### src/rtl/motor_pwm_decoder.sv
// PWM / direction feedback decoder: per-period high time, period length, direction code and stall flagging.
// Optional input synchronizers are enabled by defining PWM_DEC_SYNC_EN.
`timescale 1ns/1ps

module motor_pwm_decoder #(
  parameter int unsigned CNT_W   = 16,
  parameter int unsigned TIMEOUT = 16'hFFFF
) (
  input  logic             clk,
  input  logic             rst,
  input  logic             pwm_in,
  input  logic             dir_left_in,
  input  logic             dir_right_in,
  output logic             meas_valid,
  output logic [CNT_W-1:0] period_cnt,
  output logic [CNT_W-1:0] high_cnt,
  output logic [1:0]       dir_code,
  output logic             stalled,
  output logic             stall_level,
  output logic             dir_fault
);

  localparam logic [CNT_W-1:0] TMO = CNT_W'(TIMEOUT);
  localparam logic [CNT_W-1:0] ONE = CNT_W'(1);

  typedef enum logic [1:0] {
    IDLE,
    HIGH,
    LOW
  } state_e;

  logic p;
  logic dir_l;
  logic dir_r;

`ifdef PWM_DEC_SYNC_EN
  logic [1:0] pwm_sync_d,   pwm_sync_q;
  logic [1:0] left_sync_d,  left_sync_q;
  logic [1:0] right_sync_d, right_sync_q;

  always_comb begin
    pwm_sync_d   = {pwm_sync_q[0],   pwm_in};
    left_sync_d  = {left_sync_q[0],  dir_left_in};
    right_sync_d = {right_sync_q[0], dir_right_in};
  end

  always_ff @(posedge clk) begin
    if (rst) begin
      pwm_sync_q   <= '0;
      left_sync_q  <= '0;
      right_sync_q <= '0;
    end else begin
      pwm_sync_q   <= pwm_sync_d;
      left_sync_q  <= left_sync_d;
      right_sync_q <= right_sync_d;
    end
  end

  assign p     = pwm_sync_q[1];
  assign dir_l = left_sync_q[1];
  assign dir_r = right_sync_q[1];
`else
  assign p     = pwm_in;
  assign dir_l = dir_left_in;
  assign dir_r = dir_right_in;
`endif

  state_e           state_d,       state_q;
  logic             pwm_d,         pwm_q;
  logic [CNT_W-1:0] period_run_d,  period_run_q;
  logic [CNT_W-1:0] high_run_d,    high_run_q;
  logic             meas_valid_d,  meas_valid_q;
  logic [CNT_W-1:0] period_cnt_d,  period_cnt_q;
  logic [CNT_W-1:0] high_cnt_d,    high_cnt_q;
  logic [1:0]       dir_code_d,    dir_code_q;
  logic             stalled_d,     stalled_q;
  logic             stall_level_d, stall_level_q;
  logic             dir_fault_d,   dir_fault_q;

  logic             rise;
  logic             timeout;
  logic [CNT_W-1:0] period_inc;
  logic [CNT_W-1:0] high_inc;

  always_comb begin
    rise       = p & ~pwm_q;
    timeout    = (period_run_q == TMO) && !rise && !stalled_q;
    period_inc = (period_run_q == TMO) ? period_run_q : period_run_q + ONE;
    high_inc   = (high_run_q   == TMO) ? high_run_q   : high_run_q   + ONE;

    state_d       = state_q;
    pwm_d         = p;
    period_run_d  = period_run_q;
    high_run_d    = high_run_q;
    meas_valid_d  = 1'b0;
    period_cnt_d  = period_cnt_q;
    high_cnt_d    = high_cnt_q;
    dir_code_d    = dir_code_q;
    stalled_d     = stalled_q;
    stall_level_d = stall_level_q;
    dir_fault_d   = dir_l & dir_r;

    case (state_q)
      IDLE: begin
        // First rise only arms the measurement; the period before it is unknown.
        if (rise) begin
          period_run_d = ONE;
          high_run_d   = ONE;
          stalled_d    = 1'b0;
          state_d      = HIGH;
        end else begin
          period_run_d = period_inc;
        end
      end
      HIGH: begin
        period_run_d = period_inc;
        if (p) begin
          high_run_d = high_inc;
        end else begin
          state_d = LOW;
        end
      end
      LOW: begin
        if (rise) begin
          period_cnt_d = period_run_q;
          high_cnt_d   = high_run_q;
          dir_code_d   = {dir_l, dir_r};
          meas_valid_d = 1'b1;
          period_run_d = ONE;
          high_run_d   = ONE;
          state_d      = HIGH;
        end else begin
          period_run_d = period_inc;
        end
      end
      default: begin
        state_d = IDLE;
      end
    endcase

    // Stall overrides the state-local update; a rise on the limit cycle is a capture instead.
    if (timeout) begin
      period_cnt_d  = '0;
      high_cnt_d    = '0;
      stall_level_d = p;
      stalled_d     = 1'b1;
      meas_valid_d  = 1'b1;
      state_d       = IDLE;
    end
  end

  always_ff @(posedge clk) begin
    if (rst) begin
      state_q       <= IDLE;
      pwm_q         <= 1'b0;
      period_run_q  <= '0;
      high_run_q    <= '0;
      meas_valid_q  <= 1'b0;
      period_cnt_q  <= '0;
      high_cnt_q    <= '0;
      dir_code_q    <= '0;
      stalled_q     <= 1'b0;
      stall_level_q <= 1'b0;
      dir_fault_q   <= 1'b0;
    end else begin
      state_q       <= state_d;
      pwm_q         <= pwm_d;
      period_run_q  <= period_run_d;
      high_run_q    <= high_run_d;
      meas_valid_q  <= meas_valid_d;
      period_cnt_q  <= period_cnt_d;
      high_cnt_q    <= high_cnt_d;
      dir_code_q    <= dir_code_d;
      stalled_q     <= stalled_d;
      stall_level_q <= stall_level_d;
      dir_fault_q   <= dir_fault_d;
    end
  end

  assign meas_valid  = meas_valid_q;
  assign period_cnt  = period_cnt_q;
  assign high_cnt    = high_cnt_q;
  assign dir_code    = dir_code_q;
  assign stalled     = stalled_q;
  assign stall_level = stall_level_q;
  assign dir_fault   = dir_fault_q;

endmodule

### config.mk
export PLATFORM = ihp-sg13g2
export DESIGN_NAME = motor_pwm_decoder
export DESIGN_NICKNAME = d
export VERILOG_FILES = /design/src/rtl/motor_pwm_decoder.sv
export SDC_FILE = /design/constraint.sdc
export NUM_CORES = 1
export LEC_CHECK = 0
export BUFFER_PORTS_ARGS = -buffer_cell sg13g2_buf_4
export CAP_MARGIN = 20
export CORE_UTILIZATION = 58
export DETAILED_ROUTE_END_ITERATION = 10
export PLACE_DENSITY = 0.92
export SYNTH_ARGS = -nofsm -noshare
export SYNTH_HDL_FRONTEND = slang
export SYNTH_SLANG_ARGS = --single-unit
### constraint.sdc
create_clock -name clk -period 1.8 [get_ports clk]
set_clock_uncertainty 0.05 [all_clocks]
set_input_delay 0.27 -clock clk [delete_from_list [all_inputs] [get_ports clk]]
set_output_delay 0.27 -clock clk [all_outputs]
set_load 0.01 [all_outputs]
---- Yosys cells after proc, flatten, opt, wreduce, memory -nomap -nowiden ----
Index checks and enable logic that the tools add are counted.
cells by class
  mux-type cells .......................... 16
  add/sub/neg operators ................... 2
  shift-type cells ........................ 0
  magnitude comparators ................... 0
  divide/modulo/power cells ............... 0
  multiply operators ...................... 0
  reductions and logical operators ........ 14
  bitwise gates (word level) .............. 3
  equal/unequal tests ..................... 8
operators with widths
  operator                                                                number
  16-bit two-way mux                                                      5
  16-bit case mux with 2 select lines                                     2
  16-bit by 1-bit adder with 16-bit output (second input constant)        2
  16-bit equality test (second input constant)                            2
  1-bit two-way mux                                                       6
  2-bit != test (second input constant)                                   3
  2-bit AND reduction                                                     3
  2-bit nonzero test                                                      3
  2-bit two-way mux                                                       2
  2-bit case mux with 2 select lines                                      1
  4-bit AND reduction                                                     1
  2-bit OR reduction                                                      2
  1-bit bitwise AND                                                       2
  2-bit by 1-bit equality test with 1-bit output (second input constant)  1
  2-bit equality test (second input constant)                             1
  1-bit logical AND                                                       2
  1-bit logical NOT                                                       2
  2-bit logical NOT                                                       1
  2-bit by 1-bit != test with 1-bit output (second input constant)        1
  1-bit NOT                                                               1
word-level totals
  output and inout bits ................... 38
  bits in latches ......................... 0
  input port bits ......................... 5
  logic and storage cells ................. 54
  memory bits (read-only) ................. 0
  register bits after elaboration ......... 73
  memory bits (writable) .................. 0
  memories ................................ 0

---- Depth between registers and ports, before layout ----
Gate-level depths: netlist of run 1.
  word-level depth ........................ 7
  depth in mapped cells ................... 7
  depth with buffers taken out ............ 5

---- Worst setup path after synthesis of run 1 ----
Ideal clock, no wire load.
  path kind ............................... register to register
  from .................................... register period_run_q[9]
  to ...................................... register high_cnt_q[0], in the netlist high_cnt[0]
  stages on the path, launching flop included .. 8
  setup time .............................. 0.123 ns
  arrival time ............................ 1.145 ns
  setup slack ............................. 0.482 ns
  path through ............................ dfrbpq_1 > and4_1 > nand4_1 > nor4_2 > or2_1 > buf_8 > buf_8 > a21oi_1
between the ends
  word-level cells in the longest chain between the ends .. 4
RTL lines
  item                                 RTL line  source
  start: declaration                   70        logic [CNT_W-1:0] period_run_d, period_run_q;
  start signal: assignment             168       period_run_q <= period_run_d;
  16-bit equality test                 87        timeout = (period_run_q == TMO) && !rise && !stalled_q;
  1-bit logical AND (2 in series)      87
  2-bit OR reduction (no source line)  -
  end signal: assignment               172       high_cnt_q <= high_cnt_d;
  end: declaration                     74        logic [CNT_W-1:0] high_cnt_d, high_cnt_q;
Every way passes these cells.
A chain may end at the register's enable or synchronous reset.

---- Final worst setup path of run 1 ----
  from .................................... register period_run_q[9]
  to ...................................... register period_cnt_q[11], in the netlist period_cnt[11]
between the ends
  word-level cells in the longest chain between the ends .. 4
RTL lines
  item                                 RTL line  source
  16-bit equality test                 87
  1-bit logical AND (2 in series)      87
  2-bit OR reduction (no source line)  -
  end signal: assignment               171       period_cnt_q <= period_cnt_d;
  end: declaration                     73        logic [CNT_W-1:0] period_cnt_d, period_cnt_q;
Every way passes these cells.

==> results of run 1 <==
[stage by stage]
step | power [uW] | instances | area, sq um
final | 3435 | 533 | 7940
after detailed placement | 2331 | 509 | 7510
after CTS | 3443 | 533 | 7940
after floorplan | 2313 | 459 | 6944
after global placement | 2326 | 509 | 7510
after global routing | 3535 | 533 | 7940
[logic make-up after synthesis]
logic type	count (synthesis)
simple gates	183
mux	3
buf+inv	31
other cells	1
flops	73
compound gates	96
[power by group]
group / internal (uW) / total [uW] / switching [uW]
clock network: 681 / 1120 / 439
registers: 2210 / 2210 / 8.66
logic: 27.2 / 99.9 / 72.7
total: 2910 / 3430 / 520
[critical path: cells and delay by family (launching register included)]
| kind | cells | cell delay [ns] |
|---|---|---|
| compound gates | 1 | 0.08 |
| buf+inv | 1 | 0.19 |
| flops | 1 | 0.25 |
| simple gates | 4 | 0.93 |
[worst max-delay path by stage]
| stage | startpoint | end | cells past startpoint |
|---|---|---|---|
| after floorplan | period_run_q[9]$_SDFFE_PP0P_ | high_cnt[0]$_SDFFE_PP0P_ | 7 |
| after global placement | pwm_in | high_run_q[3]$_SDFFE_PP0P_ | 7 |
| after detailed placement | period_run_q[9]$_SDFFE_PP0P_ | period_cnt[11]$_SDFFE_PP0P_ | 6 |
| after CTS | period_run_q[9]$_SDFFE_PP0P_ | period_cnt[11]$_SDFFE_PP0P_ | 6 |
| after global routing | period_run_q[9]$_SDFFE_PP0P_ | period_cnt[4]$_SDFFE_PP0P_ | 6 |
| final | period_run_q[9]$_SDFFE_PP0P_ | period_cnt[11]$_SDFFE_PP0P_ | 6 |
[sequential cells by signal (all words and copies together) (netlist names)]
name          count
high_run_q       16
pwm_q             1
stalled           1
period_cnt       16
meas_valid        1
period_run_q     16
stall_level       1
high_cnt         16
dir_code          2
dir_fault         1
state_q           2
[cell type report]
cell class	instances	area, sq um	share of cell area, %
clock buffer	17	391.9	4.936
clock inverter	7	38.10	0.4799
inverter	13	70.76	0.8912
multi-input combinational	282	2531	31.88
sequential	73	3576	45.04
tie	73	529.8	6.673
timing repair buffer	68	802.0	10.10
[metal layers]
layer	routed length (um)	share of wire, %	vias up
Metal5	0	0	-
Metal4	652	5.4	0
Metal3	5079	42	120
Metal2	6415	53	1384
Metal1	-	-	1602
[placed cells by master (no fill, tap or decap), drive strengths merged]
master   n
or3      1
nor3    12
a221oi   1
inv     20
a21o     2
nand3b   6
nor4     3
buf     85
nand2b   3
nand2   84
a21oi   66
mux2     3
nand3   10
and4     7
o21ai   25
or2      1
a22oi    2
nand4   10
tiehi   73
dfrbpq  73
nor2b    6
and3     4
and2    10
nor2    26
==> results.cfg, run 1 <==
[run_status]
status = finished, violations left
violations = fanout limit

[timing]
setup_viol = 0
finalHoldViolCount = 0
drv_fanout = 1
slew_viol_final = 0
whs_ns = 0.03979
fin_setup_tns_ns = 0
rsz0062_at_grt = false
setup_ws_ns = 0.1819
slew_headroom_pct = 87.87
period_share_pct = 89.90
worst_slew_pin_slew_ns = 0.3042
max_freq_mhz = 618.0
period_needed_ns = 1.618

[synth]
synth_xor_area_share_pct = 0
synthCells = 387
synth_seq_cells = 73
synth_commonest_cells = 84 x nand2_1, 73 x dfrbpq_1, 66 x a21oi_1
synth.top_cell.area_share_pct = 55.69
synthFlopType = dfrbpq_1
yosys.area_share.simple_pct = 24.72
synth_compound_area_share_pct = 13.82
yosys-top-cells-area = dfrbpq_1 56%, nand2_1 9.5%, a21oi_1 9.3%
ys_warn_count = 1
yosysTopAreaCell = dfrbpq_1
synth_comb_area_leader = simple AND/OR/NAND/NOR gates
netlist_area_sq_mm = 0.006421
synth_most_common_cell = nand2_1
synth.avg_cell_area_sq_um = 16.59
ys_seq_area_share_pct = 55.69
synthMuxAreaShare_pct = 0.8760
synth_cell_types = 30

[critical_path]
end_kind = flip-flop
cp_max_fo = 8
rr_startpoint = period_run_q[9]$_SDFFE_PP0P_
slowest_stage = nand4_1
worstPathCellList = and4_1 -> nand4_1 -> nor4_2 -> or2_1 -> buf_1 -> a21oi_1
r2r_setup_slack_ns = 0.18
cpPeakStageDelay_ns = 0.27
worstRegToRegCells = 6
worstPathRequired_ns = 1.96
worst-setup-path-type = reg -> reg
reg2reg_to = period_cnt[11]$_SDFFE_PP0P_
cp-start-kind = flip-flop
arrival_ns = 1.78

[route]
drtIter0Drc = 287
wire_per_inst_um = 22.79
viasPerCell = 5.827
vias = 3106
first_pass_iters = 4
wl_mm = 12.15
drc = 0
drtAntennaViolNets = 0

[global_routing]
grt.metal2_usage_pct = 24.60
antenna_found_initial = 0
gr-total-overflow = 0
grt_pass1_wl_mm = 19.68
first_global_vias = 3115
grtUsagemetal3_pct = 12.63
grt_util_metal4_pct = 0.2377
busiest_layer = Metal2
grt_util_all_layers_pct = 8.988
grt_max_degree = 17

[power_and_ir_drop]
p_leak_uw = 0.2185
peakVddDrop_mv = 3.747
powerDensity_mw_per_mm2 = 432.6

[die]
design.core.area_sq_mm = 0.01068
initial_core_util_pct = 60.13
row_count = 27
fp.dieW_um = 140.2
die-area_sq_mm = 0.01966
nWellTaps = 0
ios = 43
chipHeight_um = 140.2

[job]
max_cap_viol_count = 0

[cts]
cts_tree = done
htree_levels = 4
clock_latency_ns = 0.34
post-cts-setup-buffers = 0
cts_buffer_depth = 2
cts_resized = 0
cts.sinks = 73
numCtsBuffers = 17
clk_pin_slew_worst_paths_ns = 0.03
root_buffer = buf_4
holdBufCountCts = 0

[place]
place_ws_ns = 0.2150
dp.final_hpwl_mm = 9.296
routabilityCongestion = 0.4710
io_buffers = 42

[final_layout]
nNetsFinal = 533
syn_to_final_growth_pct = 23.65
utilization_pct = 74.35
drive_gt1_share_pct = 12.20
fill_cells = 469
n_antenna_cell = 0

[worst_hold_path]
hold_end = period_run_q[12]$_SDFFE_PP0P_
whs_path_depth = 2
hp-class = in -> reg
hp-start = rst
No activity file was read; power rests on OpenSTA's default activity.
==> run 2: changes to the inputs <==
- CORE_MARGIN: not set -> 22
- SETUP_SLACK_MARGIN: not set -> 0.2
==> run 2 against run 1 <==
Compared with the run above:
- the flow still finishes with violations (fanout limit)
- power is 0.35% lower
- core utilization is 0.54 points higher
- clock power hardly changed
- register-to-register slack better by 0.12 ns
- via count is 1.6% lower
- sequential share of layout area is 0.53 points lower
- global-route usage is 1.7 points lower
- sequential power hardly changed
- count of clock-buffer cells in the layout stayed put
- largest cell class unchanged
==> results.cfg, run 2 (same netlist as run 1, synthesis figures left out) <==
[run_status]
status = finished, violations left
violations = fanout limit

[global_routing]
grt_util_all_layers_pct = 7.276
antenna_found_initial = 0
grt_max_degree = 17
first_global_vias = 2994
gr-total-overflow = 0
grt_pass1_wl_mm = 18.18

[timing]
drv_fanout = 1
max_freq_mhz = 666.9
setup_viol = 0
period_share_pct = 83.31
period_needed_ns = 1.500
slew_headroom_pct = 88.08
slew_viol_final = 0
rsz0062_at_grt = true
fin_setup_tns_ns = 0
setup_ws_ns = 0.3005
worst_slew_pin_slew_ns = 0.2989
finalHoldViolCount = 0

[die]
design.core.area_sq_mm = 0.01073
fp.dieW_um = 149.2
row_count = 27
die-area_sq_mm = 0.02227
chipHeight_um = 149.2
ios = 43
nWellTaps = 0
initial_core_util_pct = 59.85

[place]
place_inst = 511
routabilityCongestion = 0.4951
dp.final_hpwl_mm = 8.768
io_buffers = 42
placed_area_sq_mm = 0.007571
place_ws_ns = 0.2312

[route]
route.metal3.wl_mm = 4.842
drtIter0Drc = 203
drtAntennaViolNets = 0
wl_mm = 11.36
first_pass_iters = 4
wl_metal2_mm = 6.130
dr_wl_metal4_um = 353
drc = 0
wire_per_inst_um = 21.07
vias = 3057
viasPerCell = 5.672

[final_layout]
instances_no_fill = 539
utilization_pct = 74.89
syn_to_final_growth_pct = 25.12
nNetsFinal = 539
final_common_cell = nand2_1
n_antenna_cell = 0
layout_common_cells = 84 x nand2_1, 73 x dfrbpq_1, 73 x tiehi
finalInstanceArea_sq_mm = 0.008034
fill_cells = 469
drive_gt1_share_pct = 12.80

[power_and_ir_drop]
peakVddDrop_mv = 4.016
powerDensity_mw_per_mm2 = 426.0
p_leak_uw = 0.2166

[critical_path]
r2r_setup_slack_ns = 0.30
worstRegToRegCells = 7
rr_startpoint = high_run_q[0]$_SDFFE_PP0P_
cp-start-kind = flip-flop
worst-setup-path-type = reg -> reg
worstPathRequired_ns = 1.95
end_kind = flip-flop
cp_max_fo = 8
arrival_ns = 1.65
reg2reg_to = high_run_q[5]$_SDFFE_PP0P_

[cts]
cts.sinks = 73
cts_tree = done
cts_buffer_depth = 2
clock_latency_ns = 0.33
clk_pin_slew_worst_paths_ns = 0.03
numCtsBuffers = 17
root_buffer = buf_4
htree_levels = 4

[worst_hold_path]
hp-class = in -> reg
whs_path_depth = 2
hp-start = rst
hold_end = meas_valid$_SDFF_PP0_

[job]
max_cap_viol_count = 0
## run 2: changes by cell type in the layout (fill, tap and decap cells not counted), sizes merged
cell / delta
buf: +6
## run 2: worst max path at each step
stage | slack [ns] | end | start | cells after the start
6_report | 0.30 | high_run_q[5]$_SDFFE_PP0P_ | high_run_q[0]$_SDFFE_PP0P_ | 7
5_1_grt | 0.20 | period_cnt[10]$_SDFFE_PP0P_ | period_run_q[9]$_SDFFE_PP0P_ | 6
4_1_cts | 0.22 | period_cnt[10]$_SDFFE_PP0P_ | period_run_q[9]$_SDFFE_PP0P_ | 6
3_5_place_dp | 0.23 | period_cnt[10]$_SDFFE_PP0P_ | period_run_q[9]$_SDFFE_PP0P_ | 6
3_3_place_gp | 0.30 | period_cnt[12]$_SDFFE_PP0P_ | period_run_q[9]$_SDFFE_PP0P_ | 6
2_1_floorplan | 0.48 | high_cnt[0]$_SDFFE_PP0P_ | period_run_q[9]$_SDFFE_PP0P_ | 7
## run 2: layout make-up
type                            instances  area [sq um]  share of cell area [%]
Sequential cell                        73          3576                   44.51
Multi-Input combinational cell        282          2533                   31.53
Timing Repair Buffer                   74         894.5                   11.13
Tie cell                               73         529.8                   6.594
Clock buffer                           17         391.9                   4.878
Inverter                               13         70.76                  0.8808
Clock inverter                          7         38.10                  0.4743
## run 2: worst max-delay path, cell delays in order (launching register included)
cell      delay (ns)
dfrbpq_1        0.26
nand4_1         0.13
buf_2           0.12
nor4_2          0.21
a21o_1          0.26
buf_2           0.18
o21ai_1         0.09
a21oi_1         0.08
## run 2: where the power goes
group	internal (uW)	switching [uW]
logic	32.5	71.0
clock network	680	424
registers	2210	8.63
## run 2: through the flow
| step | power, uW | hold slack, ns |
|---|---|---|
| after floorplan | 2313 | 0.2233 |
| after global placement | 2331 | 0.2386 |
| after detailed placement | 2335 | 0.2405 |
| after CTS | 3440 | 0.02492 |
| after global routing | 3519 | 0.01486 |
| final | 3423 | 0.03459 |
## run 2: metal layers
layer | up-vias | share of wire [%] | global-route usage [%]
Metal1 | 1611 | - | -
Metal2 | 1351 | 54 | 19.13
Metal3 | 92 | 43 | 10.91
Metal4 | 3 | 3.1 | 0.1056
Metal5 | - | 0.27 | 0
## run 2: timing repair
action | 4_1_cts | 5_1_grt
setup buffers | 0 | 4
gates resized for setup | 0 | 1
setup endpoints to repair | 0 | 37
hold buffers | 0 | 0
==> run 3: changes to the inputs <==
- clock period: 1.8 -> 1.56 ns (I/O delays scaled with it)
==> run 3 against run 2 <==
Compared with the run above:
- the run still ends with fanout limit unresolved
- power up 17%
- maximum frequency increased by 12%
- cell count grew 3.9%
- combinational power grew 46%
- global-route usage up 0.48 points
- register-to-register slack lost 0.08 ns
- count of clock-buffer cells in the layout unchanged
- sequential power increased by 15%
- die area did not move
- design area rose by 5.9%
- critical endpoint is now period_run_q[1]$_SDFFE_PP0P_
==> results.cfg, run 3 (same netlist as run 1, synthesis figures left out) <==
[route]
wire_per_inst_um = 23.07
wl_metal2_mm = 7.093
route.metal3.wl_mm = 5.263
dr_wl_metal4_um = 555
drc = 0
wl_mm = 12.92
first_pass_iters = 4
viasPerCell = 5.886
vias = 3296
drtIter0Drc = 238
drtAntennaViolNets = 0

[timing]
slew_headroom_pct = 89.71
max_freq_mhz = 744.9
rsz0062_at_grt = true
fin_setup_tns_ns = 0
drv_fanout = 1
worst_slew_pin_slew_ns = 0.2579
period_needed_ns = 1.343
slew_viol_final = 0
setup_viol = 0
finalHoldViolCount = 0
period_share_pct = 86.06

[critical_path]
worstRegToRegCells = 7
end_kind = flip-flop
arrival_ns = 1.49
crit_end = period_run_q[1]$_SDFFE_PP0P_
reg2reg_to = period_run_q[1]$_SDFFE_PP0P_
cp-start-kind = flip-flop
worst-setup-path-type = reg -> reg
r2r_setup_slack_ns = 0.22
rr_startpoint = period_run_q[11]$_SDFFE_PP0P_
startpoint = period_run_q[11]$_SDFFE_PP0P_
worstPathRequired_ns = 1.71
cp_max_fo = 8

[final_layout]
layout_common_cells = 84 x nand2_1, 73 x tiehi, 64 x dfrbpq_1
nNetsFinal = 560
fill_cells = 423
drive_gt1_share_pct = 20.00
n_antenna_cell = 0
final_common_cell = nand2_1
utilization_pct = 79.32
syn_to_final_growth_pct = 32.52

[power_and_ir_drop]
peakVddDrop_mv = 6.957
p_leak_uw = 0.2002
power_frac_seq_pct = 64.0
powerDensity_mw_per_mm2 = 469.4
internal_power_uw = 3393
power_switching_uw = 601.1
switching_share_pct = 15.05
combPwrFrac_pct = 3.8
clkPwrFrac_pct = 32.2

[worst_hold_path]
hp-start = pwm_in
hp-class = in -> reg

[cts]
numCtsBuffers = 17
root_buffer = buf_4
cts.sinks = 73
clk_pin_slew_worst_paths_ns = 0.03
cts_tree = done
htree_levels = 4
clock_latency_ns = 0.34
cts_buffer_depth = 2

[job]
max_cap_viol_count = 0

[place]
io_buffers = 42
routabilityCongestion = 0.4913
dp.final_hpwl_mm = 8.929

[global_routing]
first_global_vias = 3086
grt_max_degree = 17
gr-total-overflow = 0
antenna_found_initial = 0
grt_pass1_wl_mm = 19.43
grt_util_all_layers_pct = 7.755

[die]
chipHeight_um = 149.2
die-area_sq_mm = 0.02227
ios = 43
nWellTaps = 0
initial_core_util_pct = 59.85
design.core.area_sq_mm = 0.01073
row_count = 27
fp.dieW_um = 149.2

[run_status]
status = finished, violations left
violations = fanout limit
## run 3: changes by cell type in the layout (fill, tap and decap cells not counted), moves of 4 or more
cell           delta
a21oi_1          -21
a21oi_2          +21
dfrbpq_1          -9
dfrbpq_2          +9
buf_1             +8
buf_2             +5
buf_16            +4
dlygate4sd3_1     +4
## run 3: how the worst min path moves through the flow
| stage | end | slack (ns) | depth (start not counted) |
|---|---|---|---|
| after floorplan | period_run_q[12]$_SDFFE_PP0P_ | 0.22 | 2 |
| after global placement | period_cnt[5]$_SDFFE_PP0P_ | 0.23 | 2 |
| after detailed placement | period_cnt[8]$_SDFFE_PP0P_ | 0.24 | 2 |
| after CTS | pwm_q$_SDFF_PP0_ | 0.0006 | 2 |
| after global routing | pwm_q$_SDFF_PP0_ | 0.002 | 2 |
| final | pwm_q$_SDFF_PP0_ | 0.04 | 2 |
## run 3: critical path: stages, from the launching register on
cell	delay (ns)
dfrbpq_1	0.23
and2_1	0.14
nand4_1	0.19
buf_2	0.16
nor2_2	0.15
buf_1	0.12
nor2b_1	0.05
nor3_1	0.10
## run 3: power groups by stage
stage | logic, uW | clock network, uW | registers (uW)
floorplan | 90.5 | 0 | 2580
global placement | 114 | 0 | 2580
detailed placement | 118 | 0 | 2580
CTS | 120 | 1300 | 2550
global route | 165 | 1380 | 2560
finish | 152 | 1290 | 2560
## run 3: layout make-up
cell class	count	area [sq um]	area share, %
inverters	13	70.76	0.8316
clock inverters	7	38.10	0.4478
multi-input cells	282	2660	31.26
repair buffers	95	1227	14.41
tie cells	73	529.8	6.226
flip-flops and latches	73	3593	42.22
clock buffers	17	391.9	4.606
## run 3: per-stage QoR
| stage | instances | power, uW | setup slack (ns) | hold slack, ns | area [sq um] |
|---|---|---|---|---|---|
| after CTS | 546 | 3979 | 0.2011 | 0.0006281 | 8118 |
| after floorplan | 459 | 2669 | 0.2421 | 0.2233 | 6944 |
| final | 560 | 3995 | 0.2175 | 0.04008 | 8510 |
| after global placement | 516 | 2694 | 0.1520 | 0.2349 | 7639 |
| after global routing | 560 | 4098 | 0.1469 | 0.002425 | 8510 |
| after detailed placement | 516 | 2699 | 0.04065 | 0.2421 | 7639 |
## run 3: layer usage
layer   GRT usage, %  share of wire (%)
Metal5             0              0.031
Metal4             0                4.3
Metal3         11.15                 41
Metal2         21.14                 55
## run 3: repair_timing
action	in CTS	in global routing
hold buffers	0	4
resized for setup	1	42
endpoints found under the hold margin	0	4
setup buffers	6	10
pin swaps	5	9
setup endpoints to repair	28	47
